File: src/rtl/pipe_ctrl_pkg.sv
// -----------------------------------------------------------------------------
// pipe_ctrl_pkg
// Shared types and constants for the pipeline hazard controller.
//   hazard_state_t : controller FSM encoding (RUN, MEM_WAIT, FAULT)
//   RES_MEM        : Execute result-mux select value that marks a load
//   REG_ZERO       : scalar x0 index (never a real dependency)
//   is_load_use()  : load-use hazard detector shared by RTL users
// -----------------------------------------------------------------------------
package pipe_ctrl_pkg;

    typedef enum logic [1:0] {
        RUN      = 2'b00,
        MEM_WAIT = 2'b01,
        FAULT    = 2'b10
    } hazard_state_t;

    localparam logic [1:0] RES_MEM  = 2'b01;
    localparam logic [5:0] REG_ZERO = 6'd0;

    // A load in Execute whose destination feeds either Decode source.
    // Only index 0 is excluded: 6'd32 is a real vector register.
    function automatic logic is_load_use(
        input logic [1:0] result_source,
        input logic       write_scalar,
        input logic       write_vector,
        input logic [5:0] rd,
        input logic [5:0] r1,
        input logic [5:0] r2
    );
        logic is_load;
        logic writes;
        logic match;
        is_load = (result_source == RES_MEM);
        writes  = write_scalar | write_vector;
        match   = (rd == r1) | (rd == r2);
        return is_load & writes & (rd != REG_ZERO) & match;
    endfunction

endpackage

File: src/rtl/sat_event_counter.sv
// -----------------------------------------------------------------------------
// sat_event_counter
// Saturating event counter with synchronous clear (clear wins over increment).
// Ports:
//   clock       in   clock
//   async_reset in   asynchronous active-low reset
//   inc         in   count one event this cycle
//   clr         in   synchronous clear
//   count       out  W-bit count, sticks at all-ones
// -----------------------------------------------------------------------------
module sat_event_counter #(
    parameter int W = 32
) (
    input  logic         clock,
    input  logic         async_reset,
    input  logic         inc,
    input  logic         clr,
    output logic [W-1:0] count
);

    localparam logic [W-1:0] CNT_MAX = {W{1'b1}};
    localparam logic [W-1:0] CNT_ONE = W'(1);

    logic [W-1:0] count_q;
    logic [W-1:0] count_d;

    // Next count: clear first, then saturating increment.
    always_comb begin
        count_d = count_q;
        if (clr) begin
            count_d = '0;
        end else if (inc && (count_q != CNT_MAX)) begin
            count_d = count_q + CNT_ONE;
        end else begin
            count_d = count_q;
        end
    end

    // Count register.
    always_ff @(posedge clock or negedge async_reset) begin
        if (!async_reset) begin
            count_q <= '0;
        end else begin
            count_q <= count_d;
        end
    end

    assign count = count_q;

endmodule

File: src/rtl/pipe_hazard_controller.sv
// -----------------------------------------------------------------------------
// pipe_hazard_controller
// Central stall/flush controller for the five-stage scalar+vector pipeline.
// Drives active-high hold enables and active-low flushes of the pipeline
// registers from load-use hazards, Execute redirects and memory wait states.
// Stall/flush outputs are combinational (same-cycle effect on the registers).
//
// Optional feature macro: HAZARD_PERF_COUNTERS_EN
//   defined     : stall/flush/load-use saturating performance counters built
//   not defined : counter ports tied to zero, no counter flops
//
// Ports:
//   clock, async_reset                 clock, async active-low reset
//   r1_D, r2_D                         Decode source indices (bit 5 = vector)
//   rd_E, result_source_E              Execute destination and result select
//   write_scalar_reg_E/write_vector_reg_E  Execute write-back enables
//   redirect_E                         taken branch/jump resolved in Execute
//   memory_transaction_M, mem_ready    Memory stage handshake
//   counter_clear                      synchronous perf-counter clear
//   enable_F..enable_W                 stage register enables
//   flush_D_n, flush_E_n               active-low D/E register flushes
//   mem_fault                          sticky memory-timeout flag
//   stall_cycles, flush_events, load_use_events   perf counters
// -----------------------------------------------------------------------------
module pipe_hazard_controller
    import pipe_ctrl_pkg::*;
#(
    parameter int MEM_TIMEOUT = 1024,
    parameter int CNT_W       = 32
) (
    input  logic             clock,
    input  logic             async_reset,
    input  logic [5:0]       r1_D,
    input  logic [5:0]       r2_D,
    input  logic [5:0]       rd_E,
    input  logic [1:0]       result_source_E,
    input  logic             write_scalar_reg_E,
    input  logic             write_vector_reg_E,
    input  logic             redirect_E,
    input  logic             memory_transaction_M,
    input  logic             mem_ready,
    input  logic             counter_clear,
    output logic             enable_F,
    output logic             enable_D,
    output logic             enable_E,
    output logic             enable_M,
    output logic             enable_W,
    output logic             flush_D_n,
    output logic             flush_E_n,
    output logic             mem_fault,
    output logic [CNT_W-1:0] stall_cycles,
    output logic [CNT_W-1:0] flush_events,
    output logic [CNT_W-1:0] load_use_events
);

    localparam int                WAIT_W    = $clog2(MEM_TIMEOUT);
    localparam logic [WAIT_W-1:0] WAIT_LAST = WAIT_W'(MEM_TIMEOUT - 1);
    localparam logic [WAIT_W-1:0] WAIT_ONE  = WAIT_W'(1);

    hazard_state_t     state_q;
    hazard_state_t     state_d;
    logic [WAIT_W-1:0] wait_cnt_q;
    logic [WAIT_W-1:0] wait_cnt_d;

    logic       load_use_s;
    logic       mem_stall_s;
    logic [4:0] enables_s;      // {F, D, E, M, W}
    logic       flush_d_n_s;
    logic       flush_e_n_s;
    logic       bubble_s;       // load-use bubble actually inserted

    assign load_use_s  = is_load_use(result_source_E, write_scalar_reg_E,
                                     write_vector_reg_E, rd_E, r1_D, r2_D);
    assign mem_stall_s = memory_transaction_M & ~mem_ready;

    // Priority resolution: freeze > redirect flush > load-use bubble > run.
    always_comb begin
        enables_s   = 5'b11111;
        flush_d_n_s = 1'b1;
        flush_e_n_s = 1'b1;
        bubble_s    = 1'b0;
        if ((state_q == FAULT) || mem_stall_s) begin
            // Frozen pipeline: redirect and load-use wait until it moves again.
            enables_s = 5'b00000;
        end else if (redirect_E) begin
            // The load-use consumer sits in Decode and is flushed anyway.
            flush_d_n_s = 1'b0;
            flush_e_n_s = 1'b0;
        end else if (load_use_s) begin
            enables_s   = 5'b00111;
            flush_e_n_s = 1'b0;
            bubble_s    = 1'b1;
        end else begin
            enables_s   = 5'b11111;
        end
    end

    assign enable_F  = enables_s[4];
    assign enable_D  = enables_s[3];
    assign enable_E  = enables_s[2];
    assign enable_M  = enables_s[1];
    assign enable_W  = enables_s[0];
    assign flush_D_n = flush_d_n_s;
    assign flush_E_n = flush_e_n_s;
    assign mem_fault = (state_q == FAULT);

    // FSM next state and memory-wait counter.
    always_comb begin
        state_d    = state_q;
        wait_cnt_d = wait_cnt_q;
        case (state_q)
            RUN: begin
                wait_cnt_d = '0;
                if (mem_stall_s) begin
                    state_d = MEM_WAIT;
                end else begin
                    state_d = RUN;
                end
            end
            MEM_WAIT: begin
                if (!mem_stall_s) begin
                    state_d    = RUN;
                    wait_cnt_d = wait_cnt_q + WAIT_ONE;
                end else if (wait_cnt_q == WAIT_LAST) begin
                    // Hold the count so it never wraps on the way to FAULT.
                    state_d    = FAULT;
                    wait_cnt_d = wait_cnt_q;
                end else begin
                    state_d    = MEM_WAIT;
                    wait_cnt_d = wait_cnt_q + WAIT_ONE;
                end
            end
            FAULT: begin
                state_d    = FAULT;
                wait_cnt_d = wait_cnt_q;
            end
            default: begin
                state_d    = RUN;
                wait_cnt_d = '0;
            end
        endcase
    end

    // FSM and wait-counter registers.
    always_ff @(posedge clock or negedge async_reset) begin
        if (!async_reset) begin
            state_q    <= RUN;
            wait_cnt_q <= '0;
        end else begin
            state_q    <= state_d;
            wait_cnt_q <= wait_cnt_d;
        end
    end

`ifdef HAZARD_PERF_COUNTERS_EN
    logic stall_any_s;
    logic flush_any_s;

    assign stall_any_s = ~(&enables_s);
    assign flush_any_s = ~flush_d_n_s | ~flush_e_n_s;

    sat_event_counter #(.W(CNT_W)) u_stall_cnt (
        .clock       (clock),
        .async_reset (async_reset),
        .inc         (stall_any_s),
        .clr         (counter_clear),
        .count       (stall_cycles)
    );

    sat_event_counter #(.W(CNT_W)) u_flush_cnt (
        .clock       (clock),
        .async_reset (async_reset),
        .inc         (flush_any_s),
        .clr         (counter_clear),
        .count       (flush_events)
    );

    sat_event_counter #(.W(CNT_W)) u_load_use_cnt (
        .clock       (clock),
        .async_reset (async_reset),
        .inc         (bubble_s),
        .clr         (counter_clear),
        .count       (load_use_events)
    );
`else
    logic unused_perf_s;
    assign unused_perf_s   = counter_clear | bubble_s;
    assign stall_cycles    = '0;
    assign flush_events    = '0;
    assign load_use_events = '0;
`endif

endmodule
File: config.mk
export PLATFORM = asap7
export DESIGN_NAME = pipe_hazard_controller
export DESIGN_NICKNAME = d
export VERILOG_FILES = /design/src/rtl/pipe_ctrl_pkg.sv /design/src/rtl/sat_event_counter.sv /design/src/rtl/pipe_hazard_controller.sv
export SDC_FILE = /design/constraint.sdc
export NUM_CORES = 1
export LEC_CHECK = 0
export BUFFER_PORTS_ARGS = -buffer_cell BUFx2_ASAP7_75t_R
export CAP_MARGIN = 10
export CORE_AREA = 1 1 8.4 8.6
export CORNER = TC
export DETAILED_ROUTE_END_ITERATION = 6
export DIE_AREA = 0 0 9.4 9.6
export MAX_ROUTING_LAYER = M5
export PLACE_DENSITY = 0.92
export SYNTH_ARGS = -nofsm -noshare
export SYNTH_HDL_FRONTEND = slang
export SYNTH_HIERARCHICAL = 1
export SYNTH_MINIMUM_KEEP_SIZE = 0
export SYNTH_SLANG_ARGS = --single-unit
File: constraint.sdc
# times in ps, capacitances in fF
create_clock -name clock -period 380 [get_ports clock]
set_clock_uncertainty 5 [all_clocks]
set_input_delay 19 -clock clock [delete_from_list [all_inputs] [get_ports clock]]
set_output_delay 19 -clock clock [all_outputs]
set_load 2 [all_outputs]
-- Yosys cells after proc, flatten, opt, wreduce, memory -nomap -nowiden
Cells that the tools add are included.
- $add $sub $neg: 1
- multiply operators: 0
- reductions and logical operators: 4
- mux-type cells: 15
- order comparisons: 0
- divide/modulo/power cells: 0
- shifts and indexed selects: 0
- bitwise logic cells: 8
- equal/unequal tests: 7
- operator list (operator ; number):
    10-bit two-way mux ; 2
    10-bit case mux with 2 select lines ; 1
    5-bit two-way mux ; 3
    6-bit equality test ; 2
    10-bit by 1-bit adder with 10-bit output, second input constant ; 1
    10-bit equality test, second input constant ; 1
    1-bit two-way mux ; 6
    2-bit case mux with 3 select lines ; 1
    6-bit nonzero test ; 1
    1-bit bitwise AND ; 4
    2-bit by 1-bit equality test with 1-bit output, second input constant ; 2
    2-bit two-way mux ; 2
    3-bit != test, second input constant ; 1
    2-bit equality test, second input constant ; 1
    2-bit logical NOT ; 1
    1-bit inverter ; 2
    1-bit bitwise OR ; 2
    2-bit AND reduction ; 1
    1-bit logical OR ; 1
- bits in read-only memories: 0
- RAM bits: 0
- input port bits: 28
- output and inout port bits: 104
- logic and storage cells: 37
- register bits: 12
- bits in latches: 0
- memories kept: 0

-- Depth between registers and ports, before layout
- depth in word-level cells: 7
- depth in mapped cells: 6

-- Worst setup path before layout
No wires, ideal clock.
- path kind: register to register
- start: register wait_cnt_q[0]
- end: register wait_cnt_q[5]
- period minus slack after synthesis: 280.6 ps
- arrival time: 255.1 ps
- path slack: 99.4 ps
- path buffers: 1
- required time: 354.5 ps
- stages on the path, launching flop included: 7
- path through: DFFASRHQNx1 OR5x1 OR2x2 BUFx6f OA21x2 INVx3 AO221x2
- word-level cells in the longest chain between the ends: 4
- elaborated cells between the ends (all ways): 7
- RTL lines (what ; RTL line ; RTL):
    from (decl) ; pipe_hazard_controller.sv:62 ; logic [WAIT_W-1:0] wait_cnt_q;
    from (signal assigned) ; pipe_hazard_controller.sv:151 ; wait_cnt_q <= wait_cnt_d;
    10-bit by 1-bit adder with 10-bit output ; pipe_hazard_controller.sv:123, pipe_hazard_controller.sv:130 ;
    10-bit two-way mux ; pipe_hazard_controller.sv:124 ; end else if (wait_cnt_q == WAIT_LAST) begin
    10-bit two-way mux ; pipe_hazard_controller.sv:121 ; if (!mem_stall_s) begin
    10-bit case mux with 2 select lines ; pipe_hazard_controller.sv:111 ; case (state_q)
Parallel ways exist; a longest one is shown, timed or not. The select of a mux whose other input is x is not followed.
A chain may end at the register's enable or synchronous reset.

-- Final worst setup path
- start: register state_q[1]
- end: output flush_E_n
- word-level cells in the longest chain between the ends: 3
- RTL lines (what ; RTL line ; RTL):
    from (decl) ; pipe_hazard_controller.sv:60 ; hazard_state_t state_q;
    from (signal assigned) ; pipe_hazard_controller.sv:150 ; state_q <= state_d;
    2-bit equality test ; pipe_hazard_controller.sv:82 ; if ((state_q == FAULT) || mem_stall_s) begin
    1-bit logical OR ; pipe_hazard_controller.sv:82 ;
    1-bit two-way mux ; pipe_hazard_controller.sv:82 ;
    to (decl) ; pipe_hazard_controller.sv:49 ; output logic flush_E_n,
No other way between the ends.

==> out/summary.txt <==
worst min path class -> input pin to register
Post-Route WL -> 449 um
fin area -> 23.5 sq um
Pleak -> 14.8 nW
Max Slew Vio Count -> 0
number of hold violations in the final report -> 0
Syn Std Cell Area -> 21.9 sq um
synthesis-to-layout area growth -> 7.41%
most common cell after layout, fill and taps aside -> TIELOx1
Reg clk slew, reported paths -> 23 ps
vias per std cell -> 5.15
DRC Markers -> 0
# Max-Cap Violations -> 0
Overall Power -> 0.0000753 W
HPWL after detailed placement -> 392 um
Final nets -> 283
Seq cells post-synth -> 12
Num Clock Sinks -> 12
setup tns final -> 0 ps
Post-Place Cells -> 301
Final ANT Viol Nets -> 0
endpoints failing setup -> 0
Worst Tran Pin Value -> 79.8 ps
number of fill cells -> 294
Chip Width -> 9.40 um
GP Congestion -> 0.598
Post-CTS Setup Repair Bufs -> 0
die area -> 90.2 sq um
num ports -> 132
classification of the worst setup path -> register to output pin
top sig layer -> M5
Die Ht -> 9.60 um
WL M4 -> 72 um
drt wl/cell -> 1.46 um
vias in the first global route -> 1595
worst-path fanout max -> 10
M3 wire len -> 179 um
Syn. warnings -> 32
DRT Pass-1 Iters -> 3
largest net degree at the start of global routing -> 13
Via Count -> 1581
Clk Latency, worst-skew pair -> 41 ps
Port Buffer Count -> 34
CTS H-tree lvls -> 1
layout cell share with drive strength beyond 1 -> 0.269
Max-slew headroom -> 0.751
Critical Path AT -> 279 ps
post-synthesis cell count -> 209
first-pass GRT wire length -> 666 um
Core Rows -> 27
clk buf depth -> 2
M2 Wirelength -> 138 um
startpoint types -> register
standard cell core area -> 53.5 sq um
most used cells in the layout excluding fill and tap cells -> TIELOx1 (96), BUFx2 (40), INVx1 (15)
Initial Util -> 0.408
Setup crit end kind -> output pin
RSZ-0062 raised after global routing -> no
pre-CTS setup slack -> 92.4 ps
Setup WS post-layout -> 76.5 ps
status -> finished, final reports clean
Max Clock Freq -> 3300 MHz
IR drop worst, VDD -> 0.729 mV
Tmin final -> 303 ps
DRC marker count from the first detailed-route iteration -> 51
Power Dens Cells -> 3210 nW/um^2
Total GRT Usage -> 0.0760
Antenna Cells -> 0
total gr overflow -> 0
Seq/Total Area, Yosys -> 0.208
Non-Filler Instances -> 307
total CTS buffers -> 3
WP data required -> 356 ps
Placed Instance Area -> 23.0 sq um
syn avg cell area -> 0.105 sq um
Cell variety after synth -> 29
CTS resizes -> 0
CTS tree -> built
CTS Root Cell -> BUFx2
period utilization -> 0.799
## layout make-up
cell class,count,area [sq um],area share
Clock buffer,3,0.219,0.00932
Inverter,16,0.729,0.0311
Tap cell,54,1.57,0.0671
Sequential cell,12,4.55,0.194
Multi-Input combinational cell,77,8.98,0.383
Timing Repair Buffer,37,2.70,0.115
Tie cell,108,4.72,0.201
## metrics by stage
| step | hold slack (ps) | util |
|---|---|---|
| CTS | 1.60 | 0.438 |
| global route | 1.12 | 0.438 |
| finish | 0.256 | 0.438 |
| global placement | 19.2 | 0.430 |
| floorplan | -7.16 | - |
| detailed placement | 19.7 | 0.430 |
## flip-flops by register name, indices dropped and copies added (netlist names)
register / cells
wait_cnt_q: 10
state_q: 2
## per-layer routing
| metal | vias to the layer above | global-route usage |
|---|---|---|
| M7 | - | - |
| M6 | 0 | - |
| M5 | 0 | 0.0414 |
| M4 | 70 | 0.0415 |
| M3 | 187 | 0.100 |
| M2 | 750 | 0.108 |
| M1 | 574 | - |
## Yosys cell counts
| library cell | count | area, sq um |
|---|---|---|
| TIEHIx1 | 1 | 0.0437 |
| TIELOx1 | 1 | 0.0437 |
| OA211x2 | 2 | 0.233 |
| AOI221x1 | 1 | 0.204 |
| AOI21x1 | 1 | 0.117 |
| OR2x2 | 3 | 0.262 |
| BUFx2 | 101 | 7.36 |
| OA31x2 | 1 | 0.219 |
| OA21x2 | 4 | 0.408 |
| OR5x1 | 3 | 0.350 |
| NOR3x1 | 1 | 0.160 |
| AND4x1 | 6 | 0.612 |
| OR3x1 | 4 | 0.350 |
| AND5x1 | 2 | 0.233 |
| BUFx6f | 1 | 0.146 |
| AOI22x1 | 3 | 0.437 |
| AND3x1 | 3 | 0.262 |
| AND2x2 | 3 | 0.262 |
| AO221x1 | 2 | 0.292 |
| XNOR2x2 | 12 | 1.92 |
| INVx1 | 15 | 0.656 |
| AO21x1 | 6 | 0.525 |
| DFFASRHQNx1 | 12 | 4.55 |
| OR4x1 | 4 | 0.408 |
| OAI22x1 | 3 | 0.437 |
| INVx3 | 1 | 0.0729 |
| AO221x2 | 2 | 0.321 |
| NOR2x1 | 5 | 0.437 |
| NAND2x1 | 6 | 0.525 |
## where the power goes
part           switching, W  internal [W]  total (W)
Clock             0.0000126    0.00000817  0.0000207
Combinational     0.0000199    0.00000979  0.0000297
Sequential                0     0.0000248  0.0000248
Total             0.0000324     0.0000428  0.0000753
## what timing repair did
action / CTS / global route
hold endpoints to repair: 13 / 0
hold buffers: 3 / 0
setup endpoints to repair: 0 / 0
## path summary, 6_finish.rpt
check	startpoint	end	depth (start not counted)	slack [ps]
min in group asynchronous	async_reset	wait_cnt_q[1]	3	0.9
max in group asynchronous	async_reset	state_q[1]	3	351
hold reg to reg	wait_cnt_q[7]	wait_cnt_q[7]	1	55
setup reg to reg	wait_cnt_q[0]	wait_cnt_q[5]	5	88
setup / recovery	state_q[1]	flush_E_n	5	77
hold / removal	mem_ready	state_q[0]	3	0.3
## worst max-delay path: stages, from the launching register on
cell         delay (ps)
DFFASRHQNx1          92
INVx1                36
AOI22x1              40
NAND2x1              17
OA31x2               30
BUFx2                22
## cell families (layout without fill, tap and decap cells)
family / after synthesis / count (layout) / synth area share
buf+inv: 118 / 56 / 0.377
simple gates: 40 / 40 / 0.177
compound gates: 25 / 25 / 0.146
xor+xnor: 12 / 12 / 0.0881
flops: 12 / 12 / 0.208
other cells: 2 / 108 / 0.00400
No activity file was read; power rests on OpenSTA's default activity.
